File: src/rtl/wptr_full_ctrl.sv
// ============================================================================
// wptr_full_ctrl: write-side binary/Gray pointer, full, almost-full, level
// and (with WPTR_OVF_FLAG_EN) sticky overflow flag for a dual-clock FIFO.
// Revision: 1.0
// ============================================================================
`default_nettype none

module wptr_full_ctrl #(
  parameter int ADDRSIZE     = 4,
  parameter int AFULL_THRESH = (1 << ADDRSIZE) - 2
) (
  input  logic                wclk,
  input  logic                wrst_n,
  input  logic                winc,
  input  logic [ADDRSIZE:0]   wq2_rptr,
  input  logic                wovf_clr,
  output logic                wfull,
  output logic                walmost_full,
  output logic [ADDRSIZE:0]   wlevel,
  output logic [ADDRSIZE-1:0] waddr,
  output logic [ADDRSIZE:0]   wptr,
  output logic                woverflow
);

  localparam logic [ADDRSIZE:0] AFULL_T = (ADDRSIZE+1)'(AFULL_THRESH);

  logic [ADDRSIZE:0] wbin;
  logic [ADDRSIZE:0] wbinnext;
  logic [ADDRSIZE:0] wgraynext;
  logic [ADDRSIZE:0] rbin_s;
  logic [ADDRSIZE:0] level_next;
  logic [ADDRSIZE:0] full_pattern;
  logic              wen;
  logic              full_next;
  logic              afull_next;

  // The registered wfull gates acceptance, so a write at the full boundary
  // is dropped even if the read pointer advances in the same cycle.
  assign wen       = winc & ~wfull;
  assign wbinnext  = wbin + {{ADDRSIZE{1'b0}}, wen};
  assign wgraynext = (wbinnext >> 1) ^ wbinnext;

  always_comb begin
    rbin_s = '0;
    for (int i = 0; i <= ADDRSIZE; i++) begin
      rbin_s[i] = ^(wq2_rptr >> i);
    end
  end

  // Full when the Gray pointers differ only in their two MSBs.
  assign full_pattern = {~wq2_rptr[ADDRSIZE:ADDRSIZE-1], wq2_rptr[ADDRSIZE-2:0]};
  assign full_next    = (wgraynext == full_pattern);
  assign level_next   = wbinnext - rbin_s;
  assign afull_next   = (level_next >= AFULL_T);

  always_ff @(posedge wclk or negedge wrst_n) begin
    if (!wrst_n) begin
      wbin         <= '0;
      wptr         <= '0;
      wfull        <= 1'b0;
      walmost_full <= 1'b0;
      wlevel       <= '0;
    end else begin
      wbin         <= wbinnext;
      wptr         <= wgraynext;
      wfull        <= full_next;
      walmost_full <= afull_next;
      wlevel       <= level_next;
    end
  end

  assign waddr = wbin[ADDRSIZE-1:0];

`ifdef WPTR_OVF_FLAG_EN
  logic ovf_q;

  // A new violation takes priority over a clear in the same cycle.
  always_ff @(posedge wclk or negedge wrst_n) begin
    if (!wrst_n) begin
      ovf_q <= 1'b0;
    end else if (winc & wfull) begin
      ovf_q <= 1'b1;
    end else if (wovf_clr) begin
      ovf_q <= 1'b0;
    end
  end

  assign woverflow = ovf_q;
`else
  logic unused_ovf_clr;

  assign unused_ovf_clr = wovf_clr;
  assign woverflow      = 1'b0;
`endif

endmodule

`default_nettype wire

File: config.mk
export PLATFORM = ihp-sg13g2
export DESIGN_NAME = wptr_full_ctrl
export DESIGN_NICKNAME = d
export VERILOG_FILES = /design/src/rtl/wptr_full_ctrl.sv
export SDC_FILE = /design/constraint.sdc
export NUM_CORES = 1
export LEC_CHECK = 0
export BUFFER_PORTS_ARGS = -buffer_cell sg13g2_buf_2
export CAP_MARGIN = 20
export CORE_AREA = 20 20 83 86
export CTS_BUF_LIST = sg13g2_buf_2 sg13g2_buf_4 sg13g2_buf_8
export DETAILED_ROUTE_END_ITERATION = 6
export DIE_AREA = 0 0 103 106
export PLACE_DENSITY_LB_ADDON = 0.3
export RECOVER_POWER = 100
export SLEW_MARGIN = 10
export SYNTH_ARGS = -nofsm -noshare
export SYNTH_HDL_FRONTEND = slang
export SYNTH_SLANG_ARGS = --single-unit
File: constraint.sdc
create_clock -name wclk -period 2.5 [get_ports wclk]
set_input_delay 0.25 -clock wclk [delete_from_list [all_inputs] [get_ports wclk]]
set_output_delay 0.25 -clock wclk [all_outputs]
set_load 0.03 [all_outputs]
==> metrics.txt, run 1 <==
number of global-route vias before repair between 800 and 900; worst-path cell chain buf_1 -> buf_1 -> xnor2_1 -> xnor2_1 -> mux2_1 -> a21o_1 -> a22oi_1 -> or2_1 -> a21oi_1 -> mux4_1; data required time of the critical path 2.56 ns; Area Growth Syn to Fin 10.8%; internal power 0.000903 W; Hold Path Class input port to asynchronous set/reset pin; depth of the most critical reg-to-reg path 9; pins over their fanout limit 0; post-cts sizing count 0; R2R Path End walmost_full; fraction of final layout cells with drive strength greater than 1 0.0710; Tap Count 0; total gr overflow 0; WP depth 10; CTS Sinks 16; Clock Root Buffer buf_2; DRC 0; Leak 106 nW; Port Buf Inserts 23; first-pass GRT wire length between 5000 and 6000 um; Worst Skew ~0.0018 ns; final period utilization 0.718; Synth area leaders dfrbpq_1 (40%), xnor2_1 (18%), o21ai_1 (5.5%); CTS tree done; DR vias 905; sw frac 0.389; critical-path maximum fanout 7; final core occ 0.581; max capacitance violation total 0; Max Clk Rate between 500 and 600 MHz; DRT iter0 DRCs 64; wire length per cell 21.7 um; core box area between 3000 and 4000 sq um; Die W about 100 um; CTS buffer count 5; first-pass iteration count of the detailed router 4; worst skew pair latency about 0.18 ns; cell taking the most area after synthesis dfrbpq_1; register area about 780 sq um; RSZ-0062 raised after global routing false; syn_nets between 100 and 150; Comb pwr share 0.539; num rows 16; final antenna-violating net count 0; setup TNS 0 ns; Final Hold Viols 0; unique cell type count in the Yosys netlist 27; synth cell count leaders xnor2_1 (25), dfrbpq_1 (16), o21ai_1 (12); maximum VDD drop ~4.6 mV; final instance area 2190 sq um; Switch Pwr 0.000574 W; IO Count 26; most frequent cell after synthesis xnor2_1; crit-path leading delay family compound AO/OA/AOI/OAI gates; area of the multi-input gates 1080 sq um; Clock Tree Buf Depth 2; Clock Power Share 0.060; Post-DP HPWL between 2000 and 3000 um; Crit. End Element register; Setup Buffers After CTS 0; die area roughly 11000 sq um; predominant post-synthesis flop cell dfrbpq_1; Mapped Avg Cell Area around 16 sq um; Initial Util 0.525; WP data arrival approximately 1.9 ns; Slowest cell on crit path a22oi_1; initial antenna violation count 0; Post-Route WL approximately 3400 um; CTS clk-pin slew, worst paths ~0.040 ns; Setup-failing EPs final 0; min Tclk post-route approximately 1.8 ns; Post-Syn Instances between 100 and 150; RR Startpoint wfull; CP Buf/Inv Count 2; yosys warns 1; sequential area share after synthesis 0.396; Global Route Usage Sum 0.0469; CP startpoint kind input port; htree depth 2; fin nets roughly 170; setup slack, reg-to-reg around 0.73 ns; largest net degree at the start of global routing 9; PD cells between 600 and 700 nW/um^2; Slew Limit Headroom 0.895; placed cell area ~2200 sq um; Hold Buf Count CTS 0; Ant. Diodes 0; share of the synthesized area in the top cell type 0.396; max-slew violation count 0; Yosys reg bits 16; Die Ht around 110 um; run status completed; Via-to-Cell Ratio 5.84; Max stage delay on crit path ~0.22 ns; crit path kind input port to register; Reg power frac 0.401; routability-driven placement congestion ratio 0.478; Post-Syn Area roughly 2000 sq um; Fillers around 230; pin slew with the least headroom to its limit 0.262 ns
-- final cells by class --
class,instances,share of cell area
Timing Repair Buffer,29,0.100
Sequential cell,16,0.357
Tie cell,1,0.00331
Multi-Input combinational cell,95,0.494
Inverter,9,0.0248
Clock buffer,5,0.0207
-- flip-flops by register name, indices dropped and copies added, names as in the netlist --
register      flops
walmost_full      1
wbin              5
wfull             1
wlevel            5
wptr              4
-- logic make-up after synthesis --
family,count (synthesis),share of synthesized area
AND/OR/NAND/NOR,36,0.160
XOR/XNOR,30,0.220
AO/OA/AOI/OAI,25,0.122
flip-flops,16,0.396
buffers and inverters,12,0.0513
multiplexers,4,0.0467
other,1,0.00367
-- worst max-delay path by stage --
stage / startpoint / end
finish: wq2_rptr[3] / walmost_full
global route: wfull / walmost_full
CTS: wbin[0] / walmost_full
detailed placement: wq2_rptr[3] / walmost_full
global placement: wq2_rptr[3] / walmost_full
floorplan: winc / walmost_full
-- power by group through the flow --
stage	Combinational, W	Clock (W)	Sequential (W)
final	0.000797	0.0000888	0.000593
after global placement	0.000804	0	0.000599
after global routing	0.000880	0.000103	0.000605
after detailed placement	0.000831	0	0.000602
after floorplan	0.000503	0	0.000713
after CTS	0.000835	0.0000938	0.000597
-- cell usage in the layout (no fill, tap or decap), drive strengths merged, types with 4 or more instances in the layout --
cell type  synthesis  layout
nand2              5       5
nor2              11      11
o21ai             12      12
nand3              4       4
inv                9       9
a21oi              8       8
xor2               5       5
nor3               5       5
buf                3      34
xnor2             25      25
dfrbpq            16      16
-- per-layer routing --
metal | vias to the layer above | share of wire | wire [um] | global-route usage
Metal1 | 489 | - | - | -
Metal2 | 396 | 0.58 | 1960 | 0.137
Metal3 | 20 | 0.39 | 1300 | 0.0622
Metal4 | 0 | 0.029 | 99 | 0
Metal5 | - | 0 | 0 | 0
-- per-stage QoR --
step                      total power (W)  worst slack [ns]  instances  hold slack, ns
after global routing              0.00159             0.513        155           0.216
after global placement            0.00140             0.649        150           0.348
after CTS                         0.00153             0.766        155           0.218
after detailed placement          0.00143             0.584        150           0.351
final                             0.00148             0.705        155           0.243
after floorplan                   0.00122             0.867        124           0.334
Power figures use the tool's default switching activity.
==> run 2, diff against run 1 <==
==> constraint.sdc (replaced) <==
create_clock -name wclk -period 1.69 [get_ports wclk]
set_input_delay 0.169 -clock wclk [delete_from_list [all_inputs] [get_ports wclk]]
set_output_delay 0.169 -clock wclk [all_outputs]
set_load 0.03 [all_outputs]
==> metrics.txt, run 2 (same netlist as run 1, synthesis figures left out) <==
Worst Hold Slack around 0.17 ns; Post-DP HPWL between 2000 and 3000 um; first-pass iteration count of the detailed router 4; Die Ht ~110 um; final antenna-violating net count 0; worst-path cell chain and2_1 -> and3_1 -> nor3_1 -> o21ai_1 -> nand2_2 -> o21ai_1 -> and3_1 -> mux4_1; commonest non-fill, non-tap cells in the layout buf_1 (27), xnor2_1 (25), dfrbpq_1 (16); Max Clk Rate 624 MHz; Slew Limit Headroom 0.886; IO Count 26; Die W 103 um; CTS tree done; Area Growth Syn to Fin 14.4%; DRT iter0 DRCs 45; htree depth 2; Non-Filler Instances between 150 and 200; data required time of the critical path 1.75 ns; worst skew pair latency around 0.18 ns; Fillers roughly 220; max layer used Metal4; pins over their fanout limit 0; DR vias about 940; Reg power frac 0.383; run status completed; biggest regs wbin (5), wlevel (5), wptr (4); largest net degree at the start of global routing 9; Setup-failing EPs final 0; pin slew with the least headroom to its limit around 0.29 ns; CTS buffer count 5; total gr overflow 0; placed cells roughly 150; CTS clk-pin slew, worst paths 0.05 ns; Port Buf Inserts 23; Comb pwr share 0.558; fraction of final layout cells with drive strength greater than 1 0.113; sw frac 0.396; setup TNS 0 ns; WP data arrival 1.67 ns; leading cell type in the layout, fill and taps excluded buf_1; Tap Count 0; die area roughly 11000 sq um; max capacitance violation total 0; CTS Sinks 16; wire length on Metal3 1350 um; Slowest cell on crit path o21ai_1; Worst Skew 0.00556 ns; Initial Util 0.525; Power Total 0.00229 W; initial antenna violation count 0; Leak about 100 nW; max-slew violation count 0; Via-to-Cell Ratio about 6; Crit. End Element register; Post-Route WL between 3000 and 4000 um; Ant. Diodes 0; PD cells 1010 nW/um^2; Global Route Usage Sum 0.0473; Metal4 WL roughly 100 um; min Tclk post-route 1.60 ns; CP startpoint kind register; Clock Root Buffer buf_2; core box area between 3000 and 4000 sq um; routability-driven placement congestion ratio 0.480; Hold Path Class input port to asynchronous set/reset pin; DRC 0; maximum VDD drop 7.51 mV; Max stage delay on crit path 0.26 ns; wire length per cell approximately 23 um; final period utilization 0.948; Final Hold Viols 0; fin nets 171; crit path kind register to register; DRT Metal2 WL between 2000 and 2500 um; internal power 0.00139 W; critical-path maximum fanout 6; first-pass GRT wire length 5490 um; Switch Pwr approximately 0.0009 W; num rows 16; Clock Power Share 0.059; Clock Tree Buf Depth 2; number of global-route vias before repair a little under 900
[run 2: cell count changes in the layout (fill, tap and decap cells not counted), sizes merged]
cell / delta
buf: +5
[run 2: worst paths after layout]
check,depth (start not counted),from,slack (ns),endpoint
hold reg to reg,1,wbin[4],0.37,wptr[3]
setup / recovery,8,wbin[0],0.09,walmost_full
max in group asynchronous,2,wrst_n,1.24,wptr[3]
hold / removal,1,wrst_n,0.17,wbin[1]
setup reg to reg,8,wbin[0],0.09,walmost_full
min in group wclk,2,wq2_rptr[0],0.17,wlevel[0]
[run 2: power by group through the flow]
stage          sequential, W  combinational, W  clock, W
4_1_cts             0.000883           0.00127  0.000138
5_1_grt             0.000895           0.00140  0.000150
2_1_floorplan        0.00105          0.000744         0
3_3_place_gp        0.000885           0.00122         0
6_report            0.000879           0.00128  0.000134
3_5_place_dp        0.000889           0.00127         0
[run 2: through the flow]
step           utilization  instance area, sq um  worst slack (ns)
2_1_floorplan            -                  1980            0.0826
3_3_place_gp         0.588                  2220             0.110
3_5_place_dp         0.588                  2220            0.0425
4_1_cts              0.600                  2260             0.105
5_1_grt              0.600                  2260           -0.0550
6_report             0.600                  2260            0.0877
[run 2: cell type report]
| type | count | area [sq um] | area share |
|---|---|---|---|
| clock buffer | 5 | 45.4 | 0.0200 |
| inverter | 9 | 54.4 | 0.0240 |
| multi-input combinational | 95 | 1110 | 0.490 |
| sequential | 16 | 784 | 0.346 |
| tie | 1 | 7.26 | 0.00321 |
| timing repair buffer | 34 | 265 | 0.117 |
[run 2: critical path: cells and delay by family (launching register included)]
kind | cells | cell delay [ns]
AOI/OAI and AO/OA | 2 | 0.38
muxes | 1 | 0.17
DFF | 1 | 0.23
and+or+nand+nor | 5 | 0.70
[run 2: metal layers]
layer | up-vias | global-route usage
Metal4 | 0 | 0
Metal3 | 21 | 0.0596
Metal5 | - | 0
Metal2 | 423 | 0.143
Metal1 | 500 | -
[run 2: what timing repair did]
action / CTS / global route
gates resized for setup: 0 / 4
setup buffers: 0 / 1
hold buffers: 0 / 0
endpoints found under the setup margin: 0 / 1
